The PDK used here is ASAP7 with modified .lib files: the timing, capacitance and power values were changed, while the .lef, .gds and wire RC files are unchanged. All results below are for the modified .lib, and differ from what the original PDK gives.

==> config.mk <==
export PLATFORM = asap7
export DESIGN_NAME = ef_smsdac_dsm
export DESIGN_NICKNAME = d
export VERILOG_FILES = /design/src/rtl/ef_smsdac_dsm.sv
export SDC_FILE = /design/constraint.sdc
export NUM_CORES = 1
export LEC_CHECK = 0
export BC_NLDM_LIB_FILES = /design/modified/asap7sc7p5t_AO_RVT_FF_nldm_211120.lib /design/modified/asap7sc7p5t_INVBUF_RVT_FF_nldm_220122.lib /design/modified/asap7sc7p5t_OA_RVT_FF_nldm_211120.lib /design/modified/asap7sc7p5t_SIMPLE_RVT_FF_nldm_211120.lib /design/modified/asap7sc7p5t_SEQ_RVT_FF_nldm_220123.lib
export BUFFER_PORTS_ARGS = -buffer_cell BUFx3_ASAP7_75t_R
export CAP_MARGIN = 20
export CORE_MARGIN = 1
export CORE_UTILIZATION = 35
export CORNER = BC
export DETAILED_ROUTE_END_ITERATION = 12
export PLACE_DENSITY = 0.49
export SLEW_MARGIN = 20
export SYNTH_ARGS = -nofsm -noshare
export SYNTH_HDL_FRONTEND = slang
export SYNTH_SLANG_ARGS = --single-unit
==> constraint.sdc <==
# times in ps, capacitances in fF
create_clock -name clk -period 1280 [get_ports clk]
set_input_delay 0 -clock clk [delete_from_list [all_inputs] [get_ports clk]]
set_output_delay 0 -clock clk [all_outputs]
set_load 10 [all_outputs]
==> src/rtl/ef_smsdac_dsm.sv <==
// Second-order error-feedback modulator feeding the segmented mismatch-shaping encoder, with soft-mute ramp and LFSR.
// Optional build macro DITHER_EN adds uniform +/- half-code-step dither ahead of the quantizer.
//
// state   | meaning
// MUTED   | hold parked at midscale, muted asserted
// RAMP_UP | hold stepping toward tgt
// RUN     | hold follows din on din_valid
// RAMP_DN | hold stepping toward midscale
module ef_smsdac_dsm #(
    parameter int          DIN_W     = 16,
    parameter int          RAMP_STEP = 64,
    parameter logic [22:0] LFSR_SEED = 23'h5A5A5A
) (
    input  logic             clk,
    input  logic             rst_b,
    input  logic             en,
    input  logic [DIN_W-1:0] din,
    input  logic             din_valid,
    output logic [6:0]       x,
    output logic             x7,
    output logic             x_c,
    output logic [6:0]       r,
    output logic             muted
);

    localparam int S  = DIN_W - 8;
    localparam int VW = DIN_W + 3;
    localparam logic [DIN_W-1:0]     MID  = {1'b1, {(DIN_W-1){1'b0}}};
    localparam logic [DIN_W-1:0]     STEP = DIN_W'(RAMP_STEP);
    localparam logic signed [VW-1:0] HALF = VW'(2 ** (S-1));
    localparam logic signed [VW-1:0] QMAX = VW'(256);

    typedef enum logic [1:0] {MUTED, RAMP_UP, RUN, RAMP_DN} state_t;

    state_t state, state_nxt;
    logic [DIN_W-1:0] hold, hold_nxt, tgt, ramp_dst, ramp_val;
    logic signed [VW-1:0] e1, e2, v, qr, e, dith;
    logic [8:0] q;
    logic sat;
    logic [22:0] lfsr;

`ifdef DITHER_EN
    localparam int DSH_L = (S >= 8) ? S - 8 : 0;
    localparam int DSH_R = (S >= 8) ? 0 : 8 - S;
    logic signed [VW-1:0] d8;
    assign d8   = VW'({1'b0, lfsr[22:15]}) - VW'(128);
    assign dith = (d8 <<< DSH_L) >>> DSH_R;
`else
    assign dith = '0;
`endif

    assign v   = $signed({3'b000, hold}) + (e1 <<< 1) - e2 + dith;
    assign qr  = (v + HALF) >>> S;
    assign sat = qr[VW-1] || (qr > QMAX);
    assign q   = qr[VW-1] ? 9'd0 : (qr > QMAX) ? 9'd256 : qr[8:0];
    assign e   = v - ($signed({{(VW-9){1'b0}}, q}) <<< S);

    // Ramp step toward the destination, clipped so it never overshoots.
    assign ramp_dst = en ? tgt : MID;
    always_comb begin
        if (ramp_dst > hold)
            ramp_val = (ramp_dst - hold > STEP) ? hold + STEP : ramp_dst;
        else
            ramp_val = (hold - ramp_dst > STEP) ? hold - STEP : ramp_dst;
    end

    always_comb begin
        state_nxt = state;
        hold_nxt  = hold;
        case (state)
            MUTED: begin
                hold_nxt = MID;
                if (en) state_nxt = RAMP_UP;
            end
            RAMP_UP, RAMP_DN: begin
                hold_nxt = ramp_val;
                if (en)
                    state_nxt = (ramp_val == tgt) ? RUN : RAMP_UP;
                else
                    state_nxt = (ramp_val == MID) ? MUTED : RAMP_DN;
            end
            RUN: begin
                if (!en)
                    state_nxt = RAMP_DN;
                else if (din_valid)
                    hold_nxt = din;
            end
            default: begin
                state_nxt = MUTED;
                hold_nxt  = MID;
            end
        endcase
    end

    always_ff @(posedge clk) begin
        if (!rst_b) begin
            state <= MUTED;
            hold  <= MID;
            tgt   <= MID;
            e1    <= '0;
            e2    <= '0;
            lfsr  <= LFSR_SEED;
            x     <= 7'd0;
            x7    <= 1'b1;
            x_c   <= 1'b0;
        end else begin
            state <= state_nxt;
            hold  <= hold_nxt;
            if (din_valid) tgt <= din;
            // Clearing the error history on overload prevents limit-cycle lockup.
            e2    <= sat ? '0 : e1;
            e1    <= sat ? '0 : e;
            lfsr  <= {lfsr[21:0], lfsr[22] ^ lfsr[17]};
            if (q[8]) begin
                x7  <= 1'b1;
                x   <= 7'h7F;
                x_c <= 1'b1;
            end else begin
                x7  <= q[7];
                x   <= q[6:0];
                x_c <= 1'b0;
            end
        end
    end

    assign r     = lfsr[6:0];
    assign muted = (state == MUTED);

endmodule

==> asap7_excerpts/config.mk <==
# From asap7/config.mk (excerpt)
# A value set with ?= is a default, which the design's own settings replace.
export DONT_USE_CELLS          = *x1p*_ASAP7* *xp*_ASAP7*
export DONT_USE_CELLS          += SDF* ICG*
export PLACE_DENSITY ?= 0.60
export MIN_ROUTING_LAYER       ?= M2
export MIN_CLK_ROUTING_LAYER   ?= M4
export MAX_ROUTING_LAYER       ?= M7
==> asap7_excerpts/tech.lef <==
# From asap7/lef/asap7_tech_1x_201209.lef (excerpt)
LAYER M2
  TYPE ROUTING ;
  DIRECTION HORIZONTAL ;
  WIDTH 0.018 ;
  PITCH 0.045 0.036 ;
END M2
LAYER M3
  TYPE ROUTING ;
  DIRECTION VERTICAL ;
  PITCH 0.036 ;
  WIDTH 0.018 ;
END M3
LAYER M4
  TYPE ROUTING ;
  DIRECTION HORIZONTAL ;
  PITCH 0.048 ;
  WIDTH 0.024 ;
END M4
LAYER M5
  TYPE ROUTING ;
  DIRECTION VERTICAL ;
  PITCH 0.048 ;
  WIDTH 0.024 ;
END M5
LAYER M6
  TYPE ROUTING ;
  DIRECTION HORIZONTAL ;
  PITCH 0.064 ;
  WIDTH 0.032 ;
END M6
LAYER M7
  TYPE ROUTING ;
  DIRECTION VERTICAL ;
  PITCH 0.064 ;
  WIDTH 0.032 ;
  TYPE ROUTING ;
  DIRECTION VERTICAL ;
END M7
# From asap7/lef/asap7sc7p5t_28_R_1x_220121a.lef (excerpt)
SITE asap7sc7p5t
  CLASS CORE ;
  SIZE 0.054 BY 0.270 ;
END asap7sc7p5t
==> asap7_excerpts/setRC.tcl <==
# From asap7/setRC.tcl (excerpt)
# kohm/um and fF/um, for estimates until the routed wires are extracted.
set_layer_rc -layer M2 -resistance 4.62311E-02 -capacitance 1.84542E-01
set_layer_rc -layer M3 -resistance 3.63251E-02 -capacitance 1.53955E-01
set_layer_rc -layer M4 -resistance 2.03083E-02 -capacitance 1.89434E-01
set_layer_rc -layer M5 -resistance 1.93005E-02 -capacitance 1.71593E-01
set_layer_rc -layer M6 -resistance 1.18619E-02 -capacitance 1.76146E-01
set_layer_rc -layer M7 -resistance 1.25311E-02 -capacitance 1.47030E-01
set_wire_rc -signal -resistance 3.23151E-02 -capacitance 1.73323E-01
set_wire_rc -clock -resistance 5.13971E-02 -capacitance 1.44549E-01
==> asap7_excerpts/modified/cells.lib <==
/* modified .lib (not the original values) */
/* Excerpt of the modified library that the flow read. It holds, for a selection of cell families,
   the type with the most total area after synthesis of run 1. Some cells of the worst setup path
   after synthesis of run 1 are included. Delay tables are given for some arcs of that path, cut to
   the rows and columns near its slews and loads. Where several tables fit an arc's edges, the
   slowest sets its delay; tables that set no delay on this path are left out. Further tables are
   examples, with their first few index points only. Units and nominal conditions, the same in each
   file, are given once. Everything else is left out. */
/* /design/modified/asap7sc7p5t_AO_RVT_FF_nldm_211120.lib (modified) */
library (asap7sc7p5t_AO_RVT_FF_nldm_211120) {
  delay_model : table_lookup;
  capacitive_load_unit (1,ff);
  leakage_power_unit : "1pW";
  time_unit : "1ps";
  voltage_unit : "1V";
  input_threshold_pct_fall : 50;
  input_threshold_pct_rise : 50;
  nom_voltage : 0.77;
  output_threshold_pct_fall : 50;
  output_threshold_pct_rise : 50;
  slew_lower_threshold_pct_fall : 10;
  slew_lower_threshold_pct_rise : 10;
  slew_upper_threshold_pct_fall : 90;
  slew_upper_threshold_pct_rise : 90;
  lu_table_template (delay_template_7x7_x1) {
    variable_1 : input_net_transition;
    variable_2 : total_output_net_capacitance;
  }
  cell (AO21x1_ASAP7_75t_R) {
    area : 0.08748;
    leakage_power () {
      value : 77.0942;
    }
    pin (Y) {
      direction : output;
      function : "(A1 * A2) + (B)";
      max_capacitance : 46.08;
      timing () {
        related_pin : "A2";
        timing_sense : positive_unate;
        timing_type : combinational;
        cell_rise (delay_template_7x7_x1) {
          index_1 ("20, 40");
          index_2 ("2.88, 5.76, 11.52");
          values ( \
            "22.3658, 30.0145, 45.1426", \
            "25.113, 32.9493, 48.1292" \
          );
        }
      }
    }
    pin (A1) {
      direction : input;
      capacitance : 0.545607;
      rise_capacitance : 0.545607;
      fall_capacitance : 0.538205;
    }
    pin (A2) {
      direction : input;
      capacitance : 0.558072;
      rise_capacitance : 0.558072;
      fall_capacitance : 0.557921;
    }
    pin (B) {
      direction : input;
      capacitance : 0.558327;
      rise_capacitance : 0.5516;
      fall_capacitance : 0.558327;
    }
  }
}
/* /design/modified/asap7sc7p5t_INVBUF_RVT_FF_nldm_220122.lib (modified) */
library (asap7sc7p5t_INVBUF_RVT_FF_nldm_211120) {
  lu_table_template (delay_template_7x7_x1) {
    variable_1 : input_net_transition;
    variable_2 : total_output_net_capacitance;
  }
  cell (BUFx2_ASAP7_75t_R) {
    area : 0.0729;
    leakage_power () {
      value : 109.593;
    }
    pin (Y) {
      direction : output;
      function : "A";
      max_capacitance : 92.16;
      timing () {
        related_pin : "A";
        timing_sense : positive_unate;
        timing_type : combinational;
        cell_rise (delay_template_7x7_x1) {
          index_1 ("10, 20, 40");
          index_2 ("2.88, 5.76, 11.52");
          values ( \
            "27.1915, 33.8804, 46.5269", \
            "31.6223, 38.2942, 50.939", \
            "37.7899, 44.4838, 57.2492" \
          );
        }
      }
    }
    pin (A) {
      direction : input;
      capacitance : 0.669369;
      rise_capacitance : 0.669369;
      fall_capacitance : 0.668979;
    }
  }
  cell (INVx1_ASAP7_75t_R) {
    area : 0.04374;
    leakage_power () {
      value : 40.7702;
    }
    pin (Y) {
      direction : output;
      function : "!A";
      max_capacitance : 46.08;
      timing () {
        related_pin : "A";
        timing_sense : negative_unate;
        timing_type : combinational;
        cell_fall (delay_template_7x7_x1) {
          index_1 ("20, 40, 80");
          index_2 ("2.88, 5.76, 11.52");
          values ( \
            "15.9384, 23.5866, 38.2233", \
            "20.7507, 30.2474, 45.4067", \
            "26.6633, 39.5459, 58.8689" \
          );
        }
      }
    }
    pin (A) {
      direction : input;
      capacitance : 0.574321;
      rise_capacitance : 0.57429;
      fall_capacitance : 0.574321;
    }
  }
}
/* /design/modified/asap7sc7p5t_OA_RVT_FF_nldm_211120.lib (modified) */
library (asap7sc7p5t_OA_RVT_FF_nldm_211120) {
  lu_table_template (delay_template_7x7_x1) {
    variable_1 : input_net_transition;
    variable_2 : total_output_net_capacitance;
  }
  cell (OA211x2_ASAP7_75t_R) {
    area : 0.11664;
    leakage_power () {
      value : 140.634;
    }
    pin (Y) {
      direction : output;
      function : "(A1 * B * C) + (A2 * B * C)";
      max_capacitance : 92.16;
    }
    pin (A1) {
      direction : input;
      capacitance : 0.503284;
      rise_capacitance : 0.499074;
      fall_capacitance : 0.503284;
    }
    pin (A2) {
      direction : input;
      capacitance : 0.53049;
      rise_capacitance : 0.530162;
      fall_capacitance : 0.53049;
    }
    pin (B) {
      direction : input;
      capacitance : 0.406426;
      rise_capacitance : 0.406426;
      fall_capacitance : 0.400171;
    }
    pin (C) {
      direction : input;
      capacitance : 0.415953;
      rise_capacitance : 0.415953;
      fall_capacitance : 0.408402;
    }
  }
  cell (OA21x2_ASAP7_75t_R) {
    area : 0.10206;
    pin (Y) {
      direction : output;
      function : "(A1 * B) + (A2 * B)";
      max_capacitance : 92.16;
      timing () {
        related_pin : "B";
        timing_sense : positive_unate;
        timing_type : combinational;
        when : "(A1 * !A2)";
        cell_rise (delay_template_7x7_x1) {
          index_1 ("5, 10");
          index_2 ("1.44, 2.88");
          values ( \
            "30.0081, 34.7273", \
            "31.7066, 36.4228" \
          );
        }
      }
    }
    pin (A1) {
      direction : input;
      capacitance : 0.575072;
      rise_capacitance : 0.567412;
      fall_capacitance : 0.575072;
    }
    pin (A2) {
      direction : input;
      capacitance : 0.603096;
      rise_capacitance : 0.603096;
      fall_capacitance : 0.603032;
    }
    pin (B) {
      direction : input;
      capacitance : 0.591779;
      rise_capacitance : 0.591779;
      fall_capacitance : 0.585204;
    }
  }
}
/* /design/modified/asap7sc7p5t_SIMPLE_RVT_FF_nldm_211120.lib (modified) */
library (asap7sc7p5t_SIMPLE_RVT_FF_nldm_250407) {
  lu_table_template (delay_template_7x7) {
    variable_1 : input_net_transition;
    variable_2 : total_output_net_capacitance;
  }
  power_lut_template (power_template_7x7) {
    variable_1 : input_transition_time;
    variable_2 : total_output_net_capacitance;
  }
  cell (AND2x2_ASAP7_75t_R) {
    area : 0.08748;
    cell_leakage_power : 143.482;
    leakage_power () {
      value : 143.482;
    }
    pin (Y) {
      direction : output;
      function : "(A * B)";
      max_capacitance : 92.16;
      internal_power () {
        related_pin : "B";
        rise_power (power_template_7x7) {
          index_1 ("5, 10");
          index_2 ("1.44, 2.88, 5.76");
          values ( \
            "0.346484, 0.358055, 0.369191", \
            "0.341245, 0.351359, 0.363622" \
          );
        }
      }
    }
    pin (A) {
      direction : input;
      capacitance : 0.72953;
      rise_capacitance : 0.72953;
      fall_capacitance : 0.714964;
    }
    pin (B) {
      direction : input;
      capacitance : 0.744344;
      rise_capacitance : 0.743219;
      fall_capacitance : 0.744344;
    }
  }
  cell (AND4x1_ASAP7_75t_R) {
    area : 0.10206;
    pin (Y) {
      direction : output;
      function : "(A * B * C * D)";
      max_capacitance : 46.08;
      timing () {
        related_pin : "C";
        timing_sense : positive_unate;
        timing_type : combinational;
        cell_rise (delay_template_7x7) {
          index_1 ("10, 20, 40");
          index_2 ("0.72, 1.44");
          values ( \
            "29.4529, 33.3231", \
            "31.378, 35.2382", \
            "34.3241, 38.3082" \
          );
        }
      }
    }
    pin (A) {
      direction : input;
      capacitance : 0.848291;
      rise_capacitance : 0.846741;
      fall_capacitance : 0.848291;
    }
    pin (B) {
      direction : input;
      capacitance : 0.791878;
      rise_capacitance : 0.791878;
      fall_capacitance : 0.778278;
    }
    pin (C) {
      direction : input;
      capacitance : 0.789623;
      rise_capacitance : 0.789623;
      fall_capacitance : 0.774815;
    }
    pin (D) {
      direction : input;
      capacitance : 0.812772;
      rise_capacitance : 0.812772;
      fall_capacitance : 0.797024;
    }
  }
  cell (FAx1_ASAP7_75t_R) {
    area : 0.20412;
    cell_leakage_power : 171.607;
    leakage_power () {
      value : 171.607;
    }
    pin (CON) {
      direction : output;
      function : "(!A * !B) + (!A * !CI) + (!B * !CI)";
      max_capacitance : 46.08;
      timing () {
        related_pin : "A";
        timing_sense : negative_unate;
        timing_type : combinational;
        when : "(B * !CI)";
        cell_rise (delay_template_7x7) {
          index_1 ("5, 10, 20, 40, 80, 160");
          index_2 ("1.44, 2.88, 5.76");
          values ( \
            "29.5912, 42.0025, 66.6744", \
            "31.8604, 44.3086, 69.0226", \
            "35.9725, 48.4521, 73.2263", \
            "43.1489, 56.3927, 81.2512", \
            "53.583, 69.1445, 96.6017", \
            "68.8175, 87.8037, 120.608" \
          );
        }
      }
    }
    pin (SN) {
      direction : output;
      function : "(A * B * !CI) + (A * !B * CI) + (!A * B * CI) + (!A * !B * !CI)";
      max_capacitance : 46.08;
    }
    pin (A) {
      direction : input;
      capacitance : 1.83895;
      rise_capacitance : 1.83895;
      fall_capacitance : 1.83726;
    }
    pin (B) {
      direction : input;
      capacitance : 2.01778;
      rise_capacitance : 2.01484;
      fall_capacitance : 2.01778;
    }
    pin (CI) {
      direction : input;
      capacitance : 1.48616;
      rise_capacitance : 1.48414;
      fall_capacitance : 1.48616;
    }
  }
  cell (NAND2x1_ASAP7_75t_R) {
    area : 0.08748;
    cell_leakage_power : 129.981;
    leakage_power () {
      value : 129.981;
    }
    pin (Y) {
      direction : output;
      function : "(!A) + (!B)";
      max_capacitance : 46.08;
      timing () {
        related_pin : "A";
        timing_sense : negative_unate;
        timing_type : combinational;
        cell_rise (delay_template_7x7) {
          index_1 ("5, 10");
          index_2 ("0.72, 1.44");
          values ( \
            "11.2447, 14.1479", \
            "13.6213, 16.5419" \
          );
        }
      }
    }
    pin (A) {
      direction : input;
      capacitance : 1.32715;
      rise_capacitance : 1.32715;
      fall_capacitance : 1.28573;
    }
    pin (B) {
      direction : input;
      capacitance : 1.32908;
      rise_capacitance : 1.3271;
      fall_capacitance : 1.32908;
    }
  }
  cell (NOR2x1_ASAP7_75t_R) {
    area : 0.08748;
    cell_leakage_power : 49.5427;
    leakage_power () {
      value : 49.5427;
    }
    pin (Y) {
      direction : output;
      function : "(!A * !B)";
      max_capacitance : 46.08;
      timing () {
        related_pin : "A";
        timing_sense : negative_unate;
        timing_type : combinational;
        cell_rise (delay_template_7x7) {
          index_1 ("5, 10");
          index_2 ("0.72, 1.44, 2.88");
          values ( \
            "11.6695, 14.9185, 21.2731", \
            "13.7656, 17.1183, 23.5047" \
          );
        }
      }
    }
    pin (A) {
      direction : input;
      capacitance : 0.969602;
      rise_capacitance : 0.936948;
      fall_capacitance : 0.969602;
    }
    pin (B) {
      direction : input;
      capacitance : 0.982729;
      rise_capacitance : 0.982729;
      fall_capacitance : 0.980985;
    }
  }
  cell (OR2x2_ASAP7_75t_R) {
    area : 0.08748;
    cell_leakage_power : 139.907;
    leakage_power () {
      value : 139.907;
    }
    pin (Y) {
      direction : output;
      function : "(A) + (B)";
      max_capacitance : 92.16;
    }
    pin (A) {
      direction : input;
      capacitance : 0.562637;
      rise_capacitance : 0.550281;
      fall_capacitance : 0.562637;
    }
    pin (B) {
      direction : input;
      capacitance : 0.560601;
      rise_capacitance : 0.560601;
      fall_capacitance : 0.560042;
    }
  }
  cell (OR4x1_ASAP7_75t_R) {
    area : 0.10206;
    pin (Y) {
      direction : output;
      function : "(A) + (B) + (C) + (D)";
      max_capacitance : 46.08;
      timing () {
        related_pin : "D";
        timing_sense : positive_unate;
        timing_type : combinational;
        cell_rise (delay_template_7x7) {
          index_1 ("20, 40, 80");
          index_2 ("0.72, 1.44, 2.88");
          values ( \
            "18.7874, 21.4491, 26.368", \
            "22.8566, 25.5298, 30.4555", \
            "27.9227, 30.6661, 35.5898" \
          );
        }
      }
    }
    pin (A) {
      direction : input;
      capacitance : 0.643791;
      rise_capacitance : 0.643791;
      fall_capacitance : 0.642272;
    }
    pin (B) {
      direction : input;
      capacitance : 0.601372;
      rise_capacitance : 0.590101;
      fall_capacitance : 0.601372;
    }
    pin (C) {
      direction : input;
      capacitance : 0.600087;
      rise_capacitance : 0.587673;
      fall_capacitance : 0.600087;
    }
    pin (D) {
      direction : input;
      capacitance : 0.617834;
      rise_capacitance : 0.604337;
      fall_capacitance : 0.617834;
    }
  }
  cell (XNOR2x2_ASAP7_75t_R) {
    area : 0.16038;
    cell_leakage_power : 302.555;
    leakage_power () {
      value : 302.555;
    }
    pin (Y) {
      direction : output;
      function : "(A * B) + (!A * !B)";
      max_capacitance : 92.16;
      internal_power () {
        related_pin : "B";
        rise_power (power_template_7x7) {
          index_1 ("5, 10");
          index_2 ("1.44, 2.88, 5.76");
          values ( \
            "0.781569, 0.793903, 0.80437", \
            "0.774102, 0.785698, 0.796806" \
          );
        }
      }
    }
    pin (A) {
      direction : input;
      capacitance : 1.32033;
      rise_capacitance : 1.31251;
      fall_capacitance : 1.32033;
    }
    pin (B) {
      direction : input;
      capacitance : 1.23749;
      rise_capacitance : 1.23749;
      fall_capacitance : 1.12022;
    }
  }
  cell (XOR2x2_ASAP7_75t_R) {
    area : 0.16038;
    pin (Y) {
      direction : output;
      function : "(A * !B) + (!A * B)";
      max_capacitance : 92.16;
      timing () {
        related_pin : "B";
        timing_sense : non_unate;
        timing_type : combinational;
        cell_rise (delay_template_7x7) {
          index_1 ("10, 20, 40, 80");
          index_2 ("1.44, 2.88, 5.76");
          values ( \
            "25.1382, 27.7376, 32.162", \
            "28.0688, 30.6659, 35.0926", \
            "32.4533, 35.0389, 39.4598", \
            "38.8447, 41.4338, 45.8631" \
          );
        }
      }
    }
    pin (A) {
      direction : input;
      capacitance : 1.21491;
      rise_capacitance : 1.12084;
      fall_capacitance : 1.21491;
    }
    pin (B) {
      direction : input;
      capacitance : 1.31972;
      rise_capacitance : 1.31972;
      fall_capacitance : 1.31174;
    }
  }
}
/* /design/modified/asap7sc7p5t_SEQ_RVT_FF_nldm_220123.lib (modified) */
library (asap7sc7p5t_SEQ_RVT_FF_nldm_220123) {
  lu_table_template (delay_template_7x7) {
    variable_1 : input_net_transition;
    variable_2 : total_output_net_capacitance;
  }
  power_lut_template (passive_power_template_7x1) {
    variable_1 : input_transition_time;
  }
  cell (DFFHQNx1_ASAP7_75t_R) {
    area : 0.2916;
    leakage_power () {
      value : 220.019;
    }
    pin (QN) {
      direction : output;
      function : "IQN";
      max_capacitance : 46.08;
      timing () {
        related_pin : "CLK";
        timing_sense : non_unate;
        timing_type : rising_edge;
        cell_rise (delay_template_7x7) {
          index_1 ("5, 10, 20");
          index_2 ("0.72, 1.44");
          values ( \
            "34.43, 37.8279", \
            "36.0344, 39.3917", \
            "38.6495, 42.0495" \
          );
        }
      }
    }
    pin (CLK) {
      direction : input;
      capacitance : 0.490689;
      rise_capacitance : 0.486402;
      fall_capacitance : 0.490689;
      internal_power () {
        when : "(!D * !QN)";
        fall_power (passive_power_template_7x1) {
          index_1 ("5, 10, 20");
          values ( \
            "0.620447, 0.615439, 0.610982" \
          );
        }
      }
    }
    pin (D) {
      direction : input;
      capacitance : 0.584069;
      rise_capacitance : 0.584069;
      fall_capacitance : 0.582101;
    }
    ff (IQN,IQNN) {
      clocked_on : "CLK";
      next_state : "!D";
    }
  }
}
Results with the modified .lib:
## Use of the excerpt's cells after synthesis of run 1

Instances and area:

| cell | count | area (sq um) |
|---|---|---|
| DFFHQNx1 | 104 | 30.326 |
| XNOR2x2 | 56 | 8.981 |
| AND2x2 | 101 | 8.835 |
| AO21x1 | 95 | 8.311 |
| NAND2x1 | 76 | 6.648 |
| OA211x2 | 47 | 5.482 |
| NOR2x1 | 60 | 5.249 |
| XOR2x2 | 28 | 4.491 |
| INVx1 | 95 | 4.155 |
| OA21x2 | 40 | 4.082 |
| FAx1 | 16 | 3.266 |
| BUFx2 | 40 | 2.916 |
| OR2x2 | 22 | 1.925 |
| OR4x1 | 16 | 1.633 |
| AND4x1 | 10 | 1.021 |
| types not in the excerpt (41) | 255 | 31.624 |
| all cells | 1,061 | 128.946 |

## Cell delays on the worst setup path before layout of run 1

No wires, ideal clock.

- Kind: register to register
- Launch clock arrival: 0.0 ps

Arcs:

| cell | pins | edge in and out | slew at the input (ps) | load (fF) | arc delay (ps) | output arrival (ps) |
|---|---|---|---|---|---|---|
| DFFHQNx1 | CLK->QN | rise->rise | 0.0 | 0.67 | 32.6 | 32.6 |
| BUFx2 | A->Y | rise->rise | 12.5 | 7.37 | 38.5 | 71.1 |
| INVx1 | A->Y | rise->fall | 40.3 | 5.93 | 30.8 | 101.9 |
| FAx1 | A->CON | fall->rise | 40.2 | 3.06 | 58.0 | 159.9 |
| FAx1 | CON->SN | rise->fall | 87.6 | 2.35 | 47.6 | 207.5 |
| AO21x1 | B->Y | fall->fall | 73.8 | 1.84 | 29.0 | 236.4 |
| FAx1 | A->CON | fall->rise | 13.7 | 2.20 | 40.0 | 276.4 |
| MAJx2 | C->Y | rise->rise | 86.5 | 0.97 | 44.4 | 320.8 |
| MAJx2 | C->Y | rise->rise | 18.3 | 1.78 | 33.9 | 354.7 |
| AO32x1 | A3->Y | rise->rise | 21.0 | 2.74 | 25.8 | 380.5 |
| AO21x1 | A2->Y | rise->rise | 21.4 | 3.19 | 23.4 | 403.9 |
| XOR2x2 | B->Y | rise->rise | 22.1 | 2.74 | 30.9 | 434.8 |
| AND3x1 | A->Y | rise->rise | 12.8 | 3.47 | 35.8 | 470.6 |
| AND4x1 | C->Y | rise->rise | 33.2 | 1.30 | 36.5 | 507.1 |
| AND2x2 | B->Y | rise->rise | 19.2 | 3.85 | 30.1 | 537.1 |
| AND5x1 | C->Y | rise->rise | 20.9 | 0.55 | 40.4 | 577.6 |
| AO21x1 | B->Y | rise->rise | 15.3 | 4.13 | 22.3 | 599.9 |
| OR4x1 | D->Y | rise->rise | 27.6 | 0.59 | 19.9 | 619.8 |
| OA21x2 | B->Y | rise->rise | 8.5 | 0.39 | 27.7 | 647.5 |
| AO22x1 | B1->Y | rise->rise | 10.7 | 1.32 | 18.1 | 665.6 |
| XOR2x2 | B->Y | rise->rise | 12.8 | 2.16 | 27.2 | 692.9 |
| BUFx2 | A->Y | rise->rise | 11.0 | 7.43 | 38.0 | 730.9 |
| AND2x2 | B->Y | rise->rise | 40.6 | 0.58 | 27.8 | 758.7 |

- Arrival: 758.7 ps
- Data required time: 1,264.3 ps
- Path slack: 505.7 ps

Results with the modified .lib:
==> results.toml, run 1 <==
[yosys]
synthArstFlopShare_pct = 0
synth_cell_types = 56
avgSynthCellArea_um2 = 0.122
syn-num-nets = 1097
ys_seq_area_share_pct = 23.5
syn_inst = 1061
synth_seq_cells = 104
synth_warnings = 1
synth_top_flop_cell = "DFFHQNx1"
syn_area_um2 = 129

[clocking]
cts_tree = "built"
post-cts-setup-buffers = 0
cts-root-buf = "BUFx4"
cts_inserted_buffers = 9
clk_pin_slew_ps = 42
insertion_delay_ps = 93
clockBufferDepth = 2
h-tree-depth = 3
clock-sinks = 104
cts.hold.buffers_added = 64
ctsResizeCount = 0

[global_route]
grt_usage_pct = 7.98
grt_pass1_vias = 8475
grt_use_m2_pct = 20.1
grt_busiest_layer = "M2"
grt_util_m3_pct = 16.1
m4_usage_pct = 1.36
grt_pass1_wl_um = 4610
grt_max_degree = 42
grt.overflow.total = 0

[critical_path]
critical_path_class = "reg -> reg"
reg2regPathDepth = 13
required_ps = 1358
startpoint_type = "flip-flop"
arrival_ps = 1028
cp_max_fo = 19
critPathCaptureType = "flip-flop"

[run_status]
status = "finished clean"

[drt]
viasPerCell = 7.58
drc = 0
drtIter0Drc = 272
wire_per_inst_um = 2.38
vias = 9510
wl_um = 2990
antenna_left = 0
first_pass_iters = 4

[floorplan]
die_w_um = 21.2
dieArea_um2 = 449
die_h_um = 21.2
core_um2 = 361
initial_utilization_pct = 35.7
row_count = 70
ioPinCount = 37

[hold_path]
hp-class = "in -> reg"
whs_path_depth = 6

[timing]
fin_hold_ws_ps = 3.66
rsz0062_at_grt = "no"
worst_pin_slew_ps = 213
fmax_mhz = 1050
slew_viol_final = 0
hold_viol = 0
clock_skew_ps = 9.24
max_slew_margin_pct = 33.4
period_share_pct = 74.2
finalSetupTns_ps = 0
finalSetupViolCount = 0
post-route-min-period_ps = 950

[cells_and_area]
final_cell_mix = "DFFHQNx1 (104), AND2x2 (101), INVx1 (95), AO21x1 (95), NAND2x1 (76)"
fillers = 1836
syn2layout_area_growth_pct = 6.73
layout_commonest_cell = "DFFHQNx1"
drive_above_1_share_pct = 42.2
nets = 1146
utilization_pct = 38.1
diodes = 0

[flow_run]
cap_violations = 0

[place]
dp_hpwl_um = 2250
port_buffers = 36
gp_congestion = 0.574
through the flow:
stage / worst slack (ps) / cell area (um2) / cells
after floorplan: 506 / 129 / 1061
after global placement: 355 / 130 / 1172
after detailed placement: 337 / 130 / 1172
after CTS: 329 / 137 / 1252
after global routing: 289 / 138 / 1255
final: 330 / 138 / 1255
area by class of cell:
| type | count | area, um2 | area share, % |
|---|---|---|---|
| sequential | 104 | 30.3 | 22.0 |
| clock buffer | 9 | 0.919 | 0.667 |
| timing repair buffer | 105 | 8.35 | 6.07 |
| multi-input combinational | 789 | 87.6 | 63.6 |
| clock inverter | 7 | 1.74 | 1.26 |
| tap | 140 | 4.08 | 2.97 |
| inverter | 101 | 4.64 | 3.37 |
cells in the mapped netlist, drive strengths merged (25+ instances only):
cell type,count,area share (%)
DFFHQN,104,24
AND2,101,6.9
INV,101,3.6
AO21,95,6.4
NAND2,76,5.2
BUF,67,5.0
NOR2,62,4.3
XNOR2,56,7.0
OA211,47,4.3
AND3,46,3.1
OA21,40,3.2
XOR2,28,3.5
OR3,25,1.8
path summary, 6_finish.rpt:
check	endpoint	start	slack, ps
max	e1[0]	hold[7]	330
min	hold[10]	din[10]	4
max reg2reg	e1[0]	hold[7]	330
min reg2reg	lfsr[20]	lfsr[19]	37
registers in the layout, indices dropped and copies added (netlist names):
name,flops
x7,1
state,2
lfsr,23
x_c,1
tgt,16
e1,19
x,7
hold,16
e2,19
worst max-delay path, stage by stage, from the launching register on:
cell	delay (ps)
DFFHQNx1	89
FAx1	186
OA211x2	119
AO21x1	22
AO21x1	25
XOR2x2	32
AND3x1	37
AND4x1	38
AND2x2	32
AND5x1	42
AO21x1	46
NAND2x1	105
INVx1	104
OA21x2	53
routing by layer:
layer | vias to the layer above | routed length (um)
M7 | - | 0
M3 | 350 | 1470
M6 | 0 | 0
M2 | 5398 | 1350
M5 | 0 | 27
M4 | 29 | 147
M1 | 3733 | -
kinds of logic after synthesis:
| group | count (synthesis) | synth area share (%) |
|---|---|---|
| AO/OA/AOI/OAI | 290 | 25.9 |
| XOR/XNOR | 84 | 10.4 |
| adder cells (fa/ha/maj) | 37 | 4.67 |
| buffers and inverters | 168 | 8.57 |
| flip-flops | 104 | 23.5 |
| AND/OR/NAND/NOR | 378 | 26.9 |
Power of run 1 is left out: the tool's default activity adds up to more than one toggle a clock period on the data nets, which glitch-free logic cannot reach.
==> inputs of run 2 (changes only) <==
==> constraint.sdc (replaced) <==
# times in ps, capacitances in fF
create_clock -name clk -period 910 [get_ports clk]
set_input_delay 0 -clock clk [delete_from_list [all_inputs] [get_ports clk]]
set_output_delay 0 -clock clk [all_outputs]
set_load 10 [all_outputs]
Results with the modified .lib:
==> run 2 against run 1 <==
- final cell count is 0.32% higher
- critical path depth is 1 higher
- die area stayed put
- sequential cell count stayed put
- critical path type unchanged
- critical endpoint unchanged
==> results.toml, run 2 (synthesis results as in run 1) <==
[floorplan]
row_count = 70
initial_utilization_pct = 35.7
die_w_um = 21.2
die_h_um = 21.2
core_um2 = 361
ioPinCount = 37
dieArea_um2 = 449

[critical_path]
critical_path_class = "reg -> reg"
reg2regPathDepth = 14
crit_top_cell = "AO21x1"
arrival_ps = 900
cp_slowest_cell = "FAx1"
r2r_slack_ps = 87
worstReg2RegStart = "hold[7]"
startpoint_type = "flip-flop"
r2r_end = "e1[0]"
path_cells = "FAx1 -> OA211x2 -> AO21x1 -> AO21x1 -> XOR2x2 -> AND3x1 -> AND4x1 -> AND2x2 -> AND5x1 -> AO21x1 -> BUFx3 -> NAND2x1 -> INVx1 -> OA21x2"
required_ps = 987
max_stage_delay_ps = 183
critPathCaptureType = "flip-flop"
cp_max_fo = 19

[drt]
vias = 9532
drtIter0Drc = 236
antenna_left = 0
wire_per_inst_um = 2.37
first_pass_iters = 4
viasPerCell = 7.57
wl_um = 2980
drc = 0

[global_route]
grt_usage_pct = 7.86
grt_max_degree = 36
grt_pass1_vias = 8395
grt_pass1_wl_um = 4560
grt.overflow.total = 0

[cells_and_area]
regMostFlops = "lfsr"
design_area_um2 = 138
nets = 1150
top_regs = "lfsr x23, e1 x19, e2 x19"
drive_above_1_share_pct = 42.4
utilization_pct = 38.3
fillers = 1827
final_cells = 1259
layout_commonest_cell = "DFFHQNx1"
final_cell_mix = "DFFHQNx1 (104), AND2x2 (101), INVx1 (95), AO21x1 (95), NAND2x1 (76)"
syn2layout_area_growth_pct = 7.20
diodes = 0
largest_reg_flops = 23

[timing]
rsz0062_at_grt = "no"
max_slew_margin_pct = 38.8
slew_viol_final = 0
finalSetupViolCount = 0
hold_viol = 0
fmax_mhz = 1220
period_share_pct = 90.4
finalSetupTns_ps = 0
post-route-min-period_ps = 823
clock_skew_ps = 10.9
worst_pin_slew_ps = 196

[clocking]
ctsResizeCount = 0
clockBufferDepth = 2
cts_inserted_buffers = 9
cts-root-buf = "BUFx4"
clk_pin_slew_ps = 40
h-tree-depth = 3
insertion_delay_ps = 92
cts_tree = "built"
clock-sinks = 104

[flow_run]
cap_violations = 0

[hold_path]
worstHoldEndpoint = "hold[10]"
whs_path_depth = 6
hp-class = "in -> reg"
hold_path.startpoint = "din[10]"

[place]
dp_hpwl_um = 2260
port_buffers = 36
placed_cells = 1179
gp_congestion = 0.564
placed_cell_area_um2 = 131

[run_status]
status = "finished clean"
## run 2: area by class of cell
type / count / area (um2) / area share (%)
repair buffers: 109 / 8.75 / 6.33
clock buffers: 10 / 1.06 / 0.770
clock inverters: 6 / 1.81 / 1.31
inverters: 101 / 4.64 / 3.35
well taps: 140 / 4.08 / 2.95
multi-input cells: 789 / 87.6 / 63.3
flip-flops and latches: 104 / 30.3 / 21.9
## run 2: what timing repair did
item                                   4_1_cts  5_1_grt
setup buffers                                0        0
endpoints found under the hold margin       45        3
hold buffers                                59        3
setup endpoints to repair                    0        0
## run 2: metal layers
layer  vias to the layer above  routed length, um  track usage [%]
M7                           -                  0                0
M5                           0                 34            0.920
M1                        3740                  -                -
M3                         393               1410             15.3
M4                          42                164             1.33
M2                        5357               1370             20.4
M6                           0                  0                0
## run 2: worst max path at each step
stage                       start     end
after CTS                 hold[7]   e1[0]
after global placement    hold[7]   e1[0]
after global routing      hold[7]   e1[0]
after detailed placement  hold[7]   e1[0]
after floorplan           hold[1]  e1[10]
final                     hold[7]   e1[0]
## run 2: critical path, delay by kind of cell (launching register included)
| kind | cells | cell delay (ps) |
|---|---|---|
| AO/OA/AOI/OAI | 5 | 235 |
| adder cells (fa/ha/maj) | 1 | 183 |
| AND/OR/NAND/NOR | 5 | 165 |
| buffers and inverters | 2 | 101 |
| flip-flops | 1 | 88 |
| XOR/XNOR | 1 | 31 |
## run 2: stage by stage
step	worst slack, ps	hold slack [ps]
final	87.2	4.67
after CTS	82.0	0.291
after global placement	101	35.3
after floorplan	136	17.0
after global routing	44.5	1.11
after detailed placement	88.9	35.4
Power of run 2 is left out for the same reason.
==> inputs of run 3 (changes only) <==
--- a/config.mk
+++ b/config.mk
@@ -12,7 +12,8 @@
 export CORE_UTILIZATION = 35
 export CORNER = BC
 export DETAILED_ROUTE_END_ITERATION = 12
-export PLACE_DENSITY = 0.49
+export PLACE_DENSITY = 0.51
+export RECOVER_POWER = 100
 export SLEW_MARGIN = 20
 export SYNTH_ARGS = -nofsm -noshare
 export SYNTH_HDL_FRONTEND = slang
==> constraint.sdc (replaced) <==
# times in ps, capacitances in fF
create_clock -name clk -period 730 [get_ports clk]
set_input_delay 0 -clock clk [delete_from_list [all_inputs] [get_ports clk]]
set_output_delay 0 -clock clk [all_outputs]
set_load 10 [all_outputs]
Results with the modified .lib:
==> run 3 against run 2 <==
- utilization increased by 0.67 points
- highest routed layer unchanged
- global-route usage rose by 0.094 points
- sequential share of layout area shrank 0.37 points
- count of clock-buffer cells in the layout unchanged
- final area grew 1.8%
- critical path type unchanged
- wire length up 0.47%
- register-to-register slack got worse by 67 ps
- worst setup slack got worse by 67 ps
- non-clock buffer count rose by 31
- worst hold slack gained 0.68 ps
- sequential cell count unchanged
- critical path depth grew 2
==> results.toml, run 3 (synthesis results as in run 1) <==
[cells_and_area]
final_cell_mix = "DFFHQNx1 (103), AND2x2 (101), INVx1 (94), AO21x1 (94), BUFx2 (86)"
syn2layout_area_growth_pct = 9.08
top_regs = "lfsr x23, e1 x19, e2 x19"
design_area_um2 = 141
final_cells = 1290
regMostFlops = "lfsr"
utilization_pct = 38.9
nets = 1181
diodes = 0
largest_reg_flops = 23
drive_above_1_share_pct = 44.3
layout_commonest_cell = "DFFHQNx1"

[place]
port_buffers = 36
gp_congestion = 0.594
placed_cell_area_um2 = 133
placed_cells = 1205
dp_hpwl_um = 2300

[hold_path]
worstHoldEndpoint = "hold[13]"
whs_path_depth = 6
hp-class = "in -> reg"
hold_path.startpoint = "din[13]"

[clocking]
h-tree-depth = 3
clock-sinks = 104
cts_inserted_buffers = 9
clk_pin_slew_ps = 39
insertion_delay_ps = 91
clockBufferDepth = 2
cts-root-buf = "BUFx4"
cts_tree = "built"

[global_route]
grt_use_m2_pct = 20.3
grt.overflow.total = 0
grt_busiest_layer = "M2"
grt_max_degree = 37
grt_pass1_vias = 8562
grt_pass1_wl_um = 4610
grt_usage_pct = 7.95
m4_usage_pct = 1.58
grt_util_m3_pct = 15.6

[timing]
worst_pin_slew_ps = 247
rsz0062_at_grt = "no"
slew_viol_final = 0
max_slew_margin_pct = 22.9
finalSetupViolCount = 0
fmax_mhz = 1410
hold_viol = 0
period_share_pct = 97.2
clock_skew_ps = 8.42
post-route-min-period_ps = 710

[drt]
wire_per_inst_um = 2.32
viasPerCell = 7.47
antenna_left = 0
drtIter0Drc = 257
vias = 9641
first_pass_iters = 4
wl_um = 2990
drc = 0

[critical_path]
cp_slowest_cell = "OA211x2"
r2r_end = "state[1]"
required_ps = 808
max_stage_delay_ps = 72
reg2regPathDepth = 16
crit_top_cell = "OA211x2"
critPathCaptureType = "flip-flop"
worstReg2RegStart = "hold[9]"
critical_path_class = "reg -> reg"
arrival_ps = 788
path_cells = "INVx1 -> OA211x2 -> OR4x1 -> OA211x2 -> NOR2x2 -> AO222x2 -> MAJx2 -> OA21x2 -> OA31x2 -> BUFx6f -> OAI21x1 -> OA211x2 -> OA211x2 -> XNOR2x2 -> AND4x1 -> AO33x2"
cp_max_fo = 21
r2r_slack_ps = 20
startpoint_type = "flip-flop"

[floorplan]
ioPinCount = 37
row_count = 70
die_w_um = 21.2
dieArea_um2 = 449
initial_utilization_pct = 35.7
core_um2 = 361
die_h_um = 21.2

[flow_run]
cap_violations = 0

[run_status]
status = "finished clean"
## run 3: cell count changes in the layout (fill, tap and decap cells not counted), sizes merged
cell | previous run | this run
BUF | 119 | 150
## run 3: worst max-delay path: cells and delay by family, from the launching register on
| kind | cells | cell delay [ps] |
|---|---|---|
| compound gates | 9 | 406 |
| xor+xnor | 1 | 25 |
| fa+ha+maj | 1 | 34 |
| buf+inv | 2 | 72 |
| flops | 1 | 66 |
| simple gates | 3 | 87 |
## run 3: final cells by class
type	count	area (um2)
Multi-Input combinational cell	789	87.6
Inverter	101	4.65
Sequential cell	104	30.3
Clock inverter	6	1.81
Clock buffer	10	1.06
Fill cell	1844	221
Timing Repair Buffer	140	11.1
Tap cell	140	4.08
## run 3: stage by stage
stage	hold slack [ps]	setup WS, ps	TNS (ps)
floorplan	17.0	2.27	0
global placement	35.3	6.65	0
detailed placement	35.3	-4.45	-44.6
CTS	0.0395	11.0	0
global route	1.81	1.09	0
finish	5.35	20.4	0
## run 3: what timing repair did
| action | in CTS | in global routing |
|---|---|---|
| setup buffers | 1 | 6 |
| pin swaps | 1 | 2 |
| endpoints found under the setup margin | 12 | 13 |
| endpoints found under the hold margin | 45 | 4 |
| hold buffers | 58 | 4 |
| gates resized for setup | 0 | 1 |
## run 3: routing by layer
| metal | part of all wire [%] | wire length, um |
|---|---|---|
| M5 | 0.97 | 29 |
| M2 | 45 | 1360 |
| M6 | 0 | 0 |
| M7 | 0 | 0 |
| M3 | 47 | 1410 |
| M4 | 6.6 | 196 |
## run 3: worst max-delay path by stage
stage	from	endpoint	slack (ps)	cells past startpoint
floorplan	hold[1]	e1[12]	2	21
global placement	e1[1]	e1[8]	7	18
detailed placement	e1[1]	e1[7]	-4	18
CTS	hold[8]	e1[10]	11	16
global route	e1[0]	e1[17]	1	19
finish	hold[9]	state[1]	20	16
Power of run 3 is left out for the same reason.
